--- src/rtl/vending_pkg.sv ---
// ============================================================================
// Module  : vending_pkg
// Brief   : Coin encodings, cent values and dispenser state shared with the vendor FSM.
// Revision: 1.0
// ============================================================================
`default_nettype none

package vending_pkg;

  localparam int CENTS_W = 8;

  localparam logic [2:0] QUARTER = 3'd4;
  localparam logic [2:0] DIME    = 3'd2;
  localparam logic [2:0] NICKEL  = 3'd1;

  localparam logic [CENTS_W-1:0] QUARTER_CENTS = 8'd25;
  localparam logic [CENTS_W-1:0] DIME_CENTS    = 8'd10;
  localparam logic [CENTS_W-1:0] NICKEL_CENTS  = 8'd5;

  typedef enum logic [2:0] {
    ST_IDLE  = 3'd0,
    ST_CHECK = 3'd1,
    ST_PULSE = 3'd2,
    ST_GAP   = 3'd3,
    ST_DONE  = 3'd4,
    ST_ERROR = 3'd5
  } disp_state_t;

  function automatic logic [CENTS_W-1:0] coin_cents(input logic [2:0] c);
    logic [CENTS_W-1:0] v;
    case (c)
      QUARTER: v = QUARTER_CENTS;
      DIME:    v = DIME_CENTS;
      NICKEL:  v = NICKEL_CENTS;
      default: v = '0;
    endcase
    return v;
  endfunction

endpackage

`default_nettype wire

--- src/rtl/change_dispenser_pulse_timer.sv ---
// ============================================================================
// Module  : pulse_timer
// Brief   : Loadable down-counter; tc is high while the count sits at zero.
// Revision: 1.0
// ============================================================================
`default_nettype none

module pulse_timer #(
  parameter int WIDTH = 2
) (
  input  logic             clock,
  input  logic             clear,
  input  logic             load,
  input  logic [WIDTH-1:0] load_value,
  output logic             tc
);

  logic [WIDTH-1:0] r_count;

  always_ff @(posedge clock) begin
    if (!clear) begin
      r_count <= '0;
    end else if (load) begin
      r_count <= load_value;
    end else if (r_count != '0) begin
      r_count <= r_count - WIDTH'(1);
    end
  end

  assign tc = (r_count == '0);

endmodule

`default_nettype wire

--- src/rtl/change_dispenser.sv ---
// ============================================================================
// Module  : change_dispenser
// Brief   : Greedy coin payout (quarter, dime, nickel), one eject pulse at a time.
//           Optional per-denomination stock tracking under COIN_INVENTORY_EN.
// Revision: 1.0
// ============================================================================
`default_nettype none

module change_dispenser
  import vending_pkg::*;
#(
  parameter int PULSE_CYCLES = 4,
  parameter int GAP_CYCLES   = 4,
  parameter int MAX_CHANGE   = 35
`ifdef COIN_INVENTORY_EN
  ,
  parameter int INV_INIT     = 8
`endif
) (
  input  logic               clock,
  input  logic               clear,
  input  logic               request,
  input  logic [CENTS_W-1:0] amount,
  output logic               ready,
  output logic [2:0]         coin,
  output logic [CENTS_W-1:0] remaining,
  output logic               done,
  output logic               error
`ifdef COIN_INVENTORY_EN
  ,
  input  logic               refill,
  output logic [2:0]         low_stock
`endif
);

  localparam int c_TIMER_MAX = (PULSE_CYCLES > GAP_CYCLES) ? PULSE_CYCLES : GAP_CYCLES;
  localparam int c_TIMER_W   = (c_TIMER_MAX > 1) ? $clog2(c_TIMER_MAX) : 1;
  localparam logic [CENTS_W-1:0] c_MAX = CENTS_W'(MAX_CHANGE);

  disp_state_t        r_state;
  disp_state_t        w_state_nxt;
  disp_state_t        w_check_nxt;
  logic [2:0]         r_coin;
  logic [2:0]         w_coin_nxt;
  logic [CENTS_W-1:0] r_remaining;
  logic [CENTS_W-1:0] w_remaining_nxt;
  logic               r_ready;
  logic               r_done;
  logic               r_error;
  logic               w_ready_nxt;
  logic               w_done_nxt;
  logic               w_error_nxt;
  logic               w_tc;
  logic               w_load;
  logic [c_TIMER_W-1:0] w_load_value;
  logic               w_bad_req;
  logic [2:0]         w_avail;
  logic [2:0]         w_pick;
  logic               w_pulse_end;

  assign w_pulse_end = (r_state == ST_PULSE) && w_tc;
  assign w_bad_req   = (r_remaining > c_MAX) || ((r_remaining % 8'd5) != 8'd0);

  // Largest coin that fits the amount still owed and is in stock
  always_comb begin
    w_pick = 3'b000;
    if (w_avail[2] && (r_remaining >= QUARTER_CENTS)) begin
      w_pick = QUARTER;
    end else if (w_avail[1] && (r_remaining >= DIME_CENTS)) begin
      w_pick = DIME;
    end else if (w_avail[0] && (r_remaining >= NICKEL_CENTS)) begin
      w_pick = NICKEL;
    end
  end

  // Selection decision, used from CHECK and again on the last GAP cycle
  always_comb begin
    w_check_nxt = ST_ERROR;
    if (w_bad_req) begin
      w_check_nxt = ST_ERROR;
    end else if (r_remaining == '0) begin
      w_check_nxt = ST_DONE;
    end else if (w_pick != 3'b000) begin
      w_check_nxt = ST_PULSE;
    end
  end

  always_ff @(posedge clock) begin
    if (!clear) begin
      r_state     <= ST_IDLE;
      r_coin      <= 3'b000;
      r_remaining <= '0;
      r_ready     <= 1'b1;
      r_done      <= 1'b0;
      r_error     <= 1'b0;
    end else begin
      r_state     <= w_state_nxt;
      r_coin      <= w_coin_nxt;
      r_remaining <= w_remaining_nxt;
      r_ready     <= w_ready_nxt;
      r_done      <= w_done_nxt;
      r_error     <= w_error_nxt;
    end
  end

  always_comb begin
    w_state_nxt = r_state;
    case (r_state)
      ST_IDLE:  if (request) w_state_nxt = ST_CHECK;
      ST_CHECK: w_state_nxt = w_check_nxt;
      ST_PULSE: if (w_tc) w_state_nxt = ST_GAP;
      ST_GAP:   if (w_tc) w_state_nxt = w_check_nxt;
      ST_DONE:  w_state_nxt = ST_IDLE;
      ST_ERROR: w_state_nxt = ST_IDLE;
      default:  w_state_nxt = ST_IDLE;
    endcase
  end

  always_comb begin
    w_coin_nxt      = 3'b000;
    w_ready_nxt     = (w_state_nxt == ST_IDLE);
    w_done_nxt      = (w_state_nxt == ST_DONE);
    w_error_nxt     = (w_state_nxt == ST_ERROR);
    w_remaining_nxt = r_remaining;
    w_load          = 1'b0;
    w_load_value    = c_TIMER_W'(GAP_CYCLES - 1);
    if (w_state_nxt == ST_PULSE) begin
      w_coin_nxt = (r_state == ST_PULSE) ? r_coin : w_pick;
    end
    if ((w_state_nxt == ST_PULSE) && (r_state != ST_PULSE)) begin
      w_load       = 1'b1;
      w_load_value = c_TIMER_W'(PULSE_CYCLES - 1);
    end else if ((w_state_nxt == ST_GAP) && (r_state != ST_GAP)) begin
      w_load       = 1'b1;
    end
    if ((r_state == ST_IDLE) && request) begin
      w_remaining_nxt = amount;
    end else if (w_pulse_end) begin
      w_remaining_nxt = r_remaining - coin_cents(r_coin);
    end
  end

  pulse_timer #(
    .WIDTH(c_TIMER_W)
  ) u_timer (
    .clock      (clock),
    .clear      (clear),
    .load       (w_load),
    .load_value (w_load_value),
    .tc         (w_tc)
  );

`ifdef COIN_INVENTORY_EN
  logic [CENTS_W-1:0] r_stock [3];
  logic [CENTS_W-1:0] w_stock_nxt [3];
  logic               r_refill_pend;
  logic               w_reload;
  logic [2:0]         r_low_stock;

  // A refill seen mid-pulse is held back so it lands after that pulse's decrement
  assign w_reload = w_pulse_end ? (refill || r_refill_pend)
                                : (refill && (r_state != ST_PULSE));

  always_comb begin
    for (int i = 0; i < 3; i++) begin
      w_stock_nxt[i] = r_stock[i];
      w_avail[i]     = (r_stock[i] != '0);
    end
    if (w_reload) begin
      for (int i = 0; i < 3; i++) w_stock_nxt[i] = CENTS_W'(INV_INIT);
    end else if (w_pulse_end) begin
      for (int i = 0; i < 3; i++) begin
        if (r_coin[i]) w_stock_nxt[i] = r_stock[i] - CENTS_W'(1);
      end
    end
  end

  always_ff @(posedge clock) begin
    if (!clear) begin
      for (int i = 0; i < 3; i++) begin
        r_stock[i]     <= CENTS_W'(INV_INIT);
        r_low_stock[i] <= (INV_INIT == 0);
      end
      r_refill_pend <= 1'b0;
    end else begin
      for (int i = 0; i < 3; i++) begin
        r_stock[i]     <= w_stock_nxt[i];
        r_low_stock[i] <= (w_stock_nxt[i] == '0);
      end
      if (w_pulse_end) begin
        r_refill_pend <= 1'b0;
      end else if (refill && (r_state == ST_PULSE)) begin
        r_refill_pend <= 1'b1;
      end
    end
  end

  assign low_stock = r_low_stock;
`else
  assign w_avail = 3'b111;
`endif

  assign ready     = r_ready;
  assign coin      = r_coin;
  assign remaining = r_remaining;
  assign done      = r_done;
  assign error     = r_error;

endmodule

`default_nettype wire

--- config.mk ---
export PLATFORM = ihp-sg13g2
export DESIGN_NAME = change_dispenser
export DESIGN_NICKNAME = d
export VERILOG_FILES = /design/src/rtl/vending_pkg.sv /design/src/rtl/change_dispenser_pulse_timer.sv /design/src/rtl/change_dispenser.sv
export SDC_FILE = /design/constraint.sdc
export NUM_CORES = 1
export LEC_CHECK = 0
export BUFFER_PORTS_ARGS = -buffer_cell sg13g2_buf_2
export CAP_MARGIN = 40
export CORE_ASPECT_RATIO = 0.7
export CORE_MARGIN = 30
export CORE_UTILIZATION = 35
export CTS_CLUSTER_DIAMETER = 30
export CTS_CLUSTER_SIZE = 5
export DETAILED_ROUTE_END_ITERATION = 7
export PLACE_DENSITY_LB_ADDON = 0.05
export SKIP_CTS_REPAIR_TIMING = 1
export SLEW_MARGIN = 0
export SYNTH_ARGS = -nofsm -noshare
export SYNTH_HDL_FRONTEND = slang
export SYNTH_SLANG_ARGS = --single-unit
--- constraint.sdc ---
create_clock -name clock -period 1.7 [get_ports clock]
set_clock_uncertainty 0.05 [all_clocks]
set_input_delay 0.17 -clock clock [delete_from_list [all_inputs] [get_ports clock]]
set_output_delay 0.17 -clock clock [all_outputs]
set_load 0.02 [all_outputs]
==> results.md, run 1 <==
* Core Rows at 20
* Synth Flop Type: dfrbpq_1
* Power Dens Cells at 593 nW/um2
* Crit path required time at 1.71 ns
* HPWL Detailed at ~5400 um
* Routed WL at 6560 um
* Synthesized area at a little under 3000 um2
* Final Hold Vio Count at 0
* Synth Area per Inst at 13.6 um2
* Final setup fails at 0
* Crit end category: flip-flop
* Register area share after synthesis at about 32%
* Final worst-path cycle share at 93.1%
* ANT cells at 0
* Crit Path Category: reg -> reg
* I/O Pins at 25
* Avg WL per Cell at 23.9 um
* Footprint of the multi-input gates at 1730 um2
* Synth Warn # at 1
* Place WS at between 0.09 and 0.1 ns
* R2R setup slack at 0.12 ns
* First-pass GRT wire length at 10300 um
* Max_slew headroom at about nine tenths
* Fill cells at 553
* TritonRoute pass-1 iters at 4
* Routability cong. at 0.493
* Largest net degree at the start of global routing at 9
* Vias in the first global route at 1708
* Routed Antenna Nets at 0
* Max-fanout violation count at 0
* Post-route setup slack at roughly 0.12 ns
* Max_cap viols at 0
* Crit start category: flip-flop
* # nets final at 287
* Max-slew violation count at 0
* Status: finished, final reports clean
* Metal3 routed WL at ~3700 um
* Overall Power at about 0.002 W
* Max Buffers Root-to-Sink at 2
* Initial core utilization at between 30% and 40%
* Fmax achieved at ~630 MHz
* Post-synthesis register bit count at 19
* WP data arrival at 1.59 ns
* Syn Inst Count at 214
* Die height at ~140 um
* CTS Buf Count at 5
* RR Endpoint: r_state[2]
* LEAKAGE at 311 nW
* Worst slew pin tran at 0.254 ns
* Initial antenna violation count at 0
* Most frequent cells in the layout: 28 x o21ai_1, 27 x buf_2, 26 x nor2_1
* GRT overflow at 0
* Layout cell share with drive strength beyond 1 at 15.6%
* Die area at roughly 23000 um2
* Synth-to-Final Area Change at 14.5%
* Vias after detailed routing at 1589
* Crit path from: remaining[4]
* HP Class: in -> reg
* Most common cell after layout, fill and taps aside: o21ai_1
* WL Metal4 at 58 um
* FF+latch area at about 930 um2
* Routed vias/inst at 5.78
* Synth cell types at 30
* Die span in x at 169 um
* H-Tree Level Count at 2
* Reg clk slew, reported paths at 0.05 ns
* Core area at a little over 8000 um2
* Critical Path Sink: r_state[2]
* Iter 0 DRT Violations at between 50 and 60
* Metal2 wire length at 2810 um
* Port buffer count at 24
* Skew-Pair Late Insertion Delay at 0.19 ns
* # DRC at 0
* Crit path max fanout at 8
* Peak supply drop at 5600 uV
* CTS tree: done
* Worst hold margin at 0.100 ns
* Tot GR Track Use at about 4%
* Worst reg2reg path depth at 9
* Tapcells at 0
* CTS root buf: buf_4
* Minimum clock period at around 1.6 ns
* TritonCTS sink count at 19
* Crit Reg-Reg Startpoint: remaining[4]
[registers in the layout, indices dropped and copies added (netlist names)]
register,cells
done,1
error,1
ready,1
r_state,3
remaining,8
u_timer.r_count,2
coin,3
[worst min-delay path by stage]
stage	startpoint	endpoint	slack [ns]	cells past startpoint
finish	amount[6]	remaining[6]	0.10	3
CTS	amount[4]	remaining[4]	0.1	3
detailed placement	amount[4]	remaining[4]	0.31	3
global route	amount[6]	remaining[6]	0.09	3
floorplan	amount[6]	remaining[6]	0.22	2
global placement	amount[4]	remaining[4]	0.30	3
[area by class of cell]
cell class	instances	share of cell area [%]
timing repair buffer	48	11.9
inverter	9	1.53
multi-input combinational	174	52.0
clock buffer	5	2.18
clock inverter	1	0.164
tie	19	4.15
sequential	19	28.0
[power breakdown]
group	total [W]	switching, W	internal [W]
registers	0.000812	0.0000719	0.000740
clock network	0.000223	0.000113	0.000110
logic	0.000939	0.000524	0.000415
[cell families (layout without fill, tap and decap cells)]
logic type / Yosys count / in the layout / share of synthesized area (%)
compound gates: 59 / 59 / 19.9
mux: 9 / 9 / 5.75
other cells: 1 / 19 / 0.250
simple gates: 99 / 99 / 29.7
buf+inv: 20 / 63 / 8.87
flops: 19 / 19 / 32.0
xor+xnor: 7 / 7 / 3.50
[synthesized netlist by cell type, types with 4 or more instances]
master	instances	share of area (%)
a21o_1	4	1.7
a21oi_1	15	4.7
a22oi_1	10	3.7
and2_1	5	1.6
buf_1	4	1.0
buf_8	5	4.1
dfrbpq_1	19	32
inv_1	8	1.5
mux2_1	7	4.4
nand2_1	17	4.2
nand2b_1	10	3.1
nand3_1	4	1.2
nand3b_1	5	2.2
nor2_1	26	6.5
nor2b_1	13	4.1
nor3_1	9	2.8
o21ai_1	28	8.7
or2_1	4	1.2
xnor2_1	6	3.0
[worst max-delay path, cell delays in order, from the launching register on]
cell	delay, ns
dfrbpq_1	0.25
buf_2	0.15
inv_1	0.09
a21oi_1	0.11
o21ai_1	0.08
a22oi_1	0.14
o21ai_1	0.10
a22oi_1	0.21
nand2b_2	0.17
nor2b_1	0.11
[per-stage QoR]
stage	cell area (um2)	setup TNS, ns	util [%]	cells
after floorplan	3040	0	-	232
after global placement	3210	0	39.1	267
after detailed placement	3210	0	39.1	267
after CTS	3290	0	40.1	273
after global routing	3330	-0.0191	40.6	275
final	3330	0	40.6	275
[layer usage]
layer | track usage [%] | vias up | share of wire [%]
Metal5 | 0 | - | 0
Metal4 | 0.0202 | 0 | 0.88
Metal3 | 7.93 | 16 | 56
Metal2 | 7.70 | 719 | 43
Metal1 | - | 854 | -
No activity file was read; power rests on OpenSTA's default activity.
==> run 2, diff against run 1 <==
--- a/config.mk
+++ b/config.mk
@@ -7,13 +7,12 @@
 export LEC_CHECK = 0
 export BUFFER_PORTS_ARGS = -buffer_cell sg13g2_buf_2
 export CAP_MARGIN = 40
-export CORE_ASPECT_RATIO = 0.7
 export CORE_MARGIN = 30
-export CORE_UTILIZATION = 35
+export CORE_UTILIZATION = 58
 export CTS_CLUSTER_DIAMETER = 30
 export CTS_CLUSTER_SIZE = 5
 export DETAILED_ROUTE_END_ITERATION = 7
-export PLACE_DENSITY_LB_ADDON = 0.05
+export PLACE_DENSITY = 0.87
 export SKIP_CTS_REPAIR_TIMING = 1
 export SLEW_MARGIN = 0
 export SYNTH_ARGS = -nofsm -noshare
==> run 2 against run 1 <==
Net effect:
- setup slack worse by 0.046 ns
- first-iteration DRC count rose to 2.5 times the previous value
- core utilization up 28 points
- sequential share of layout area up 0.40 points
- clock power down 4%
- sequential power about the same
- register-to-register slack worse by 0.05 ns
- largest power group unchanged
- non-clock buffer count down 3
==> results.md, run 2 (synthesized netlist as in run 1, its figures left out) <==
* Delay-heaviest family, CP: simple AND/OR/NAND/NOR gates
* Vias after detailed routing at 1605
* Metal2 wire length at roughly 3000 um
* Skew-Pair Late Insertion Delay at 0.19 ns
* Most frequent cells in the layout: 28 x o21ai_1, 27 x buf_2, 26 x nor2_1
* Routability cong. at 0.500
* Worst Hold Path EP: remaining[4]
* Worst slew pin tran at between 0.4 and 0.5 ns
* Minimum clock period at 1.63 ns
* Most common cell after layout, fill and taps aside: o21ai_1
* Hold Crit Depth at 3
* TritonCTS sink count at 19
* Final worst-path cycle share at between 90% and 100%
* Avg WL per Cell at 21.4 um
* Crit path required time at 1.70 ns
* Worst reg2reg path depth at 9
* Core area at 4770 um2
* Max-fanout violation count at 0
* Worst path slowest cell: dfrbpq_1
* Metal3 routed WL at 2700 um
* CTS Buf Count at 5
* Tot GR Track Use at 4.54%
* Final Hold Vio Count at 0
* Port buffer count at 24
* Crit path max fanout at 6
* Die area at ~17000 um2
* Die span in x at between 100 and 150 um
* Critical path cell sequence: nand2b_1 > mux2_1 > a21o_1 > a221oi_1 > buf_2 > nor3_1 > a22oi_1 > nand2b_2 > nor2b_1
* HPWL Detailed at around 4600 um
* Crit Reg-Reg Startpoint: remaining[5]
* Vias in the first global route at 1586
* Worst Path Buf+Inv at 1
* Final setup TNS at 0 ns
* TritonRoute pass-1 iters at 4
* First-pass GRT wire length at 9190 um
* Max Buffers Root-to-Sink at 2
* Max_cap viols at 0
* I/O Pins at 25
* ANT cells at 0
* GRT overflow at 0
* Final setup fails at 0
* Non-filler cells, final at ~270
* Number of flip-flops in the largest register at 8
* CTS root buf: buf_4
* Routed Antenna Nets at 0
* Crit Path Category: reg -> reg
* WP data arrival at approximately 1.6 ns
* Crit start category: flip-flop
* CTS tree: done
* Status: finished, final reports clean
* H-Tree Level Count at 2
* Placed cell count at 264
* Worst Hold Launch: amount[4]
* Power Dens Cells at 592 nW/um2
* Initial antenna violation count at 0
* Peak supply drop at 9370 uV
* Max-slew violation count at 0
* Max_slew headroom at 82.3%
* Reg clk slew, reported paths at about 0.050 ns
* Core Rows at 18
* Synth-to-Final Area Change at 13.1%
* WL Metal4 at between 100 and 150 um
* Layout cell share with drive strength beyond 1 at 14.7%
* Initial core utilization at between 60% and 70%
* Fill cells at 255
* Fmax achieved at 614 MHz
* RSZ-0062 raised after global routing: yes
* R2R setup slack at 0.07 ns
* Largest net degree at the start of global routing at 9
* HP Class: in -> reg
* RR Endpoint: r_state[2]
* Crit end category: flip-flop
* Routed vias/inst at 5.90
* LEAKAGE at approximately 110 nW
* Routed WL at 5820 um
* # DRC at 0
* Iter 0 DRT Violations at roughly 150
* # nets final at 284
* Die height at 131 um
* Tapcells at 0
* Critical path's largest stage delay at 0.23 ns
-- run 2: cell count changes in the layout (fill, tap and decap cells not counted) --
cell	delta
a21oi_2	-1
buf_1	-3
nor2b_1	+1
a21oi_1	+1
dfrbpq_2	+1
nand2b_2	-2
nand2b_1	+2
dfrbpq_1	-1
nor2b_2	-1
-- run 2: tightest hold or removal path: cells and delay by family --
| family | cells | cell delay [ns] |
|---|---|---|
| buffers and inverters | 1 | 0.06 |
| AO/OA/AOI/OAI | 1 | 0.05 |
| AND/OR/NAND/NOR | 1 | 0.03 |
-- run 2: final cells by class --
type	count	area, um2	share of cell area (%)
repair buffers	45	376	11.4
inverters	9	50.8	1.55
multi-input cells	174	1710	52.0
clock buffers	5	72.6	2.21
clock inverters	1	5.44	0.166
flip-flops and latches	19	934	28.4
tie cells	19	138	4.20
-- run 2: stage by stage --
| stage | instance area [um2] | hold WS [ns] | total power (W) | utilization [%] | setup slack [ns] |
|---|---|---|---|---|---|
| final | 3290 | 0.0941 | 0.00195 | 68.9 | 0.0716 |
| after floorplan | 3040 | 0.222 | 0.00154 | - | 0.141 |
| after global placement | 3190 | 0.291 | 0.00168 | 66.8 | 0.0923 |
| after CTS | 3260 | 0.0938 | 0.00192 | 68.5 | 0.0546 |
| after detailed placement | 3190 | 0.295 | 0.00170 | 66.8 | 0.0769 |
| after global routing | 3290 | 0.0952 | 0.00205 | 68.9 | -0.0319 |
-- run 2: layer usage --
layer / GRT usage, % / vias up / part of all wire (%)
Metal1: - / 849 / -
Metal4: 0 / 0 / 2.3
Metal2: 11.0 / 723 / 51
Metal3: 7.55 / 33 / 47
Metal5: 0 / - / 0
-- run 2: worst max-delay path by stage --
stage | slack, ns | startpoint | depth (start not counted) | end
after global placement | 0.09 | remaining[6] | 8 | r_state[2]
after detailed placement | 0.08 | remaining[6] | 8 | r_state[2]
after floorplan | 0.14 | remaining[6] | 9 | r_state[2]
final | 0.07 | remaining[5] | 9 | r_state[2]
after global routing | -0.03 | remaining[3] | 9 | u_timer.r_count[1]
after CTS | 0.05 | remaining[6] | 8 | r_state[2]
-- run 2: where the power goes --
group,internal [W],total (W),switching (W)
clock network,0.000110,0.000213,0.000103
registers,0.000741,0.000812,0.0000708
logic,0.000404,0.000921,0.000517
total,0.00125,0.00195,0.000690
==> run 3, diff against run 2 <==
==> constraint.sdc (replaced) <==
create_clock -name clock -period 1.7 [get_ports clock]
set_clock_uncertainty 0.05 [all_clocks]
set_input_delay 0.51 -clock clock [delete_from_list [all_inputs] [get_ports clock]]
set_output_delay 0.51 -clock clock [all_outputs]
set_load 0.02 [all_outputs]
==> run 3 against run 2 <==
Net effect:
- critical path depth unchanged
- die area unchanged
- clock power down 5%
- maximum frequency up 1.2%
==> results.md, run 3 (synthesized netlist as in run 1, its figures left out) <==
* Status: finished, final reports clean
* Most common cell after layout, fill and taps aside: o21ai_1
* RSZ-0062 raised after global routing: no
* Worst reg2reg path depth at 9
* Layout cell share with drive strength beyond 1 at 14.2%
* Tapcells at 0
* Reg clk slew, reported paths at ~0.040 ns
* Max-slew violation count at 0
* Tot GR Track Use at under 10%
* Sw Share at 34.7%
* Most frequent cells in the layout: 28 x o21ai_1, 26 x nor2_1, 24 x buf_2, 24 x buf_1, 19 x tiehi
* Final setup fails at 0
* Final setup TNS at 0 ns
* CTS Buf Count at 5
* GR peak layer: Metal2
* Worst Hold Path EP: r_state[1]
* LEAKAGE at 101 nW
* Crit path max fanout at 6
* # nets final at ~290
* I/O Pins at 25
* Crit Path Category: reg -> reg
* Max-fanout violation count at 0
* Die span in x at 131 um
* P_int at between 0.001 and 0.0015 W
* Iter 0 DRT Violations at 100
* Final cell utilization of the core at about 70%
* Metal4 GRT Util at 0%
* GRT overflow at 0
* Max_slew headroom at 89.7%
* Routability cong. at 0.500
* Crit start category: flip-flop
* Vias after detailed routing at 1613
* Routed Antenna Nets at 0
* Worst Hold Launch: r_state[1]
* HPWL Detailed at between 4000 and 5000 um
* First-pass GRT wire length at 9200 um
* Hold Crit Depth at 2
* R2R setup slack at 0.09 ns
* Die height at 131 um
* Crit Reg-Reg Startpoint: remaining[4]
* Initial core utilization at 60.9%
* Die area at roughly 17000 um2
* Peak supply drop at 11500 uV
* Final Hold Vio Count at 0
* H-Tree Level Count at 2
* Avg WL per Cell at 20.7 um
* Synth-to-Final Area Change at 14.1%
* Switch Pwr at 0.000669 W
* Routed WL at 5700 um
* ANT cells at 0
* Metal3 Use GR at between 7 and 8%
* Port buffer count at 24
* Core Rows at 18
* Clock network fraction of design power at 10.6%
* Skew-Pair Late Insertion Delay at 0.18 ns
* Fmax achieved at just over 600 MHz
* Largest net degree at the start of global routing at 9
* Final worst-path cycle share at 94.7%
* GRT Metal2 Usage at 11.2%
* Routed vias/inst at 5.87
* Max_cap viols at 0
* CTS root buf: buf_4
* Max Buffers Root-to-Sink at 2
* TritonCTS sink count at 19
* Core area at 4770 um2
* Worst slew pin tran at 0.257 ns
* RR Endpoint: u_timer.r_count[1]
* Initial antenna violation count at 0
* HP Class: reg -> reg
* CTS tree: done
* Number of flip-flops in the largest register at 8
* Crit path required time at between 1.5 and 2 ns
* TritonRoute pass-1 iters at 4
* WP data arrival at about 1.6 ns
* Minimum clock period at 1.61 ns
* Power Dens Cells at between 500 and 600 nW/um2
* Logic pwr share at 47.0%
* # DRC at 0
* Crit end category: flip-flop
* Seq pwr share at 42.4%
* Vias in the first global route at 1537
## run 3: how the worst max path moves through the flow
| stage | start | endpoint | slack, ns | cells past startpoint |
|---|---|---|---|---|
| detailed placement | remaining[6] | r_state[2] | 0.08 | 8 |
| CTS | remaining[6] | r_state[2] | 0.07 | 8 |
| finish | remaining[4] | u_timer.r_count[1] | 0.09 | 9 |
| floorplan | remaining[6] | r_state[2] | 0.14 | 9 |
| global placement | remaining[6] | r_state[2] | 0.08 | 8 |
| global route | remaining[4] | u_timer.r_count[0] | 0.0008 | 9 |
## run 3: cell type report
class	count	area, um2
fill	267	1460
multi-input combinational	174	1720
timing repair buffer	48	392
clock inverter	1	5.44
clock buffer	5	72.6
inverter	9	50.8
sequential	19	934
tie	19	138
## run 3: metal layers
layer   share of wire [%]  up-vias  wire length (um)
Metal5                  0        -                 0
Metal1                  -      856                 -
Metal4                3.3        0               189
Metal3                 46       41              2610
Metal2                 51      716              2900
## run 3: power groups by stage
stage          combinational [W]  clock, W  sequential (W)
6_report                0.000905  0.000203        0.000816
2_1_floorplan           0.000704         0        0.000832
5_1_grt                 0.000995  0.000226        0.000826
4_1_cts                 0.000888  0.000209        0.000812
3_3_place_gp            0.000871         0        0.000814
3_5_place_dp            0.000886         0        0.000816
## run 3: per-stage QoR
stage,cells,setup slack (ns),cell area [um2],hold slack (ns),total power [W]
after global placement,266,0.0795,3200,0.304,0.00169
final,275,0.0903,3310,0.327,0.00192
after floorplan,232,0.141,3040,0.268,0.00154
after detailed placement,266,0.0830,3200,0.315,0.00170
after CTS,272,0.0712,3280,0.330,0.00191
after global routing,275,0.000802,3310,0.357,0.00205
## run 3: critical path, cell delays in order, from the launching register on
cell,delay [ns]
dfrbpq_1,0.25
buf_1,0.13
nand2b_1,0.10
mux2_2,0.11
o21ai_1,0.06
a221oi_1,0.22
and2_1,0.14
a22oi_1,0.14
nand2b_2,0.17
o21ai_1,0.09
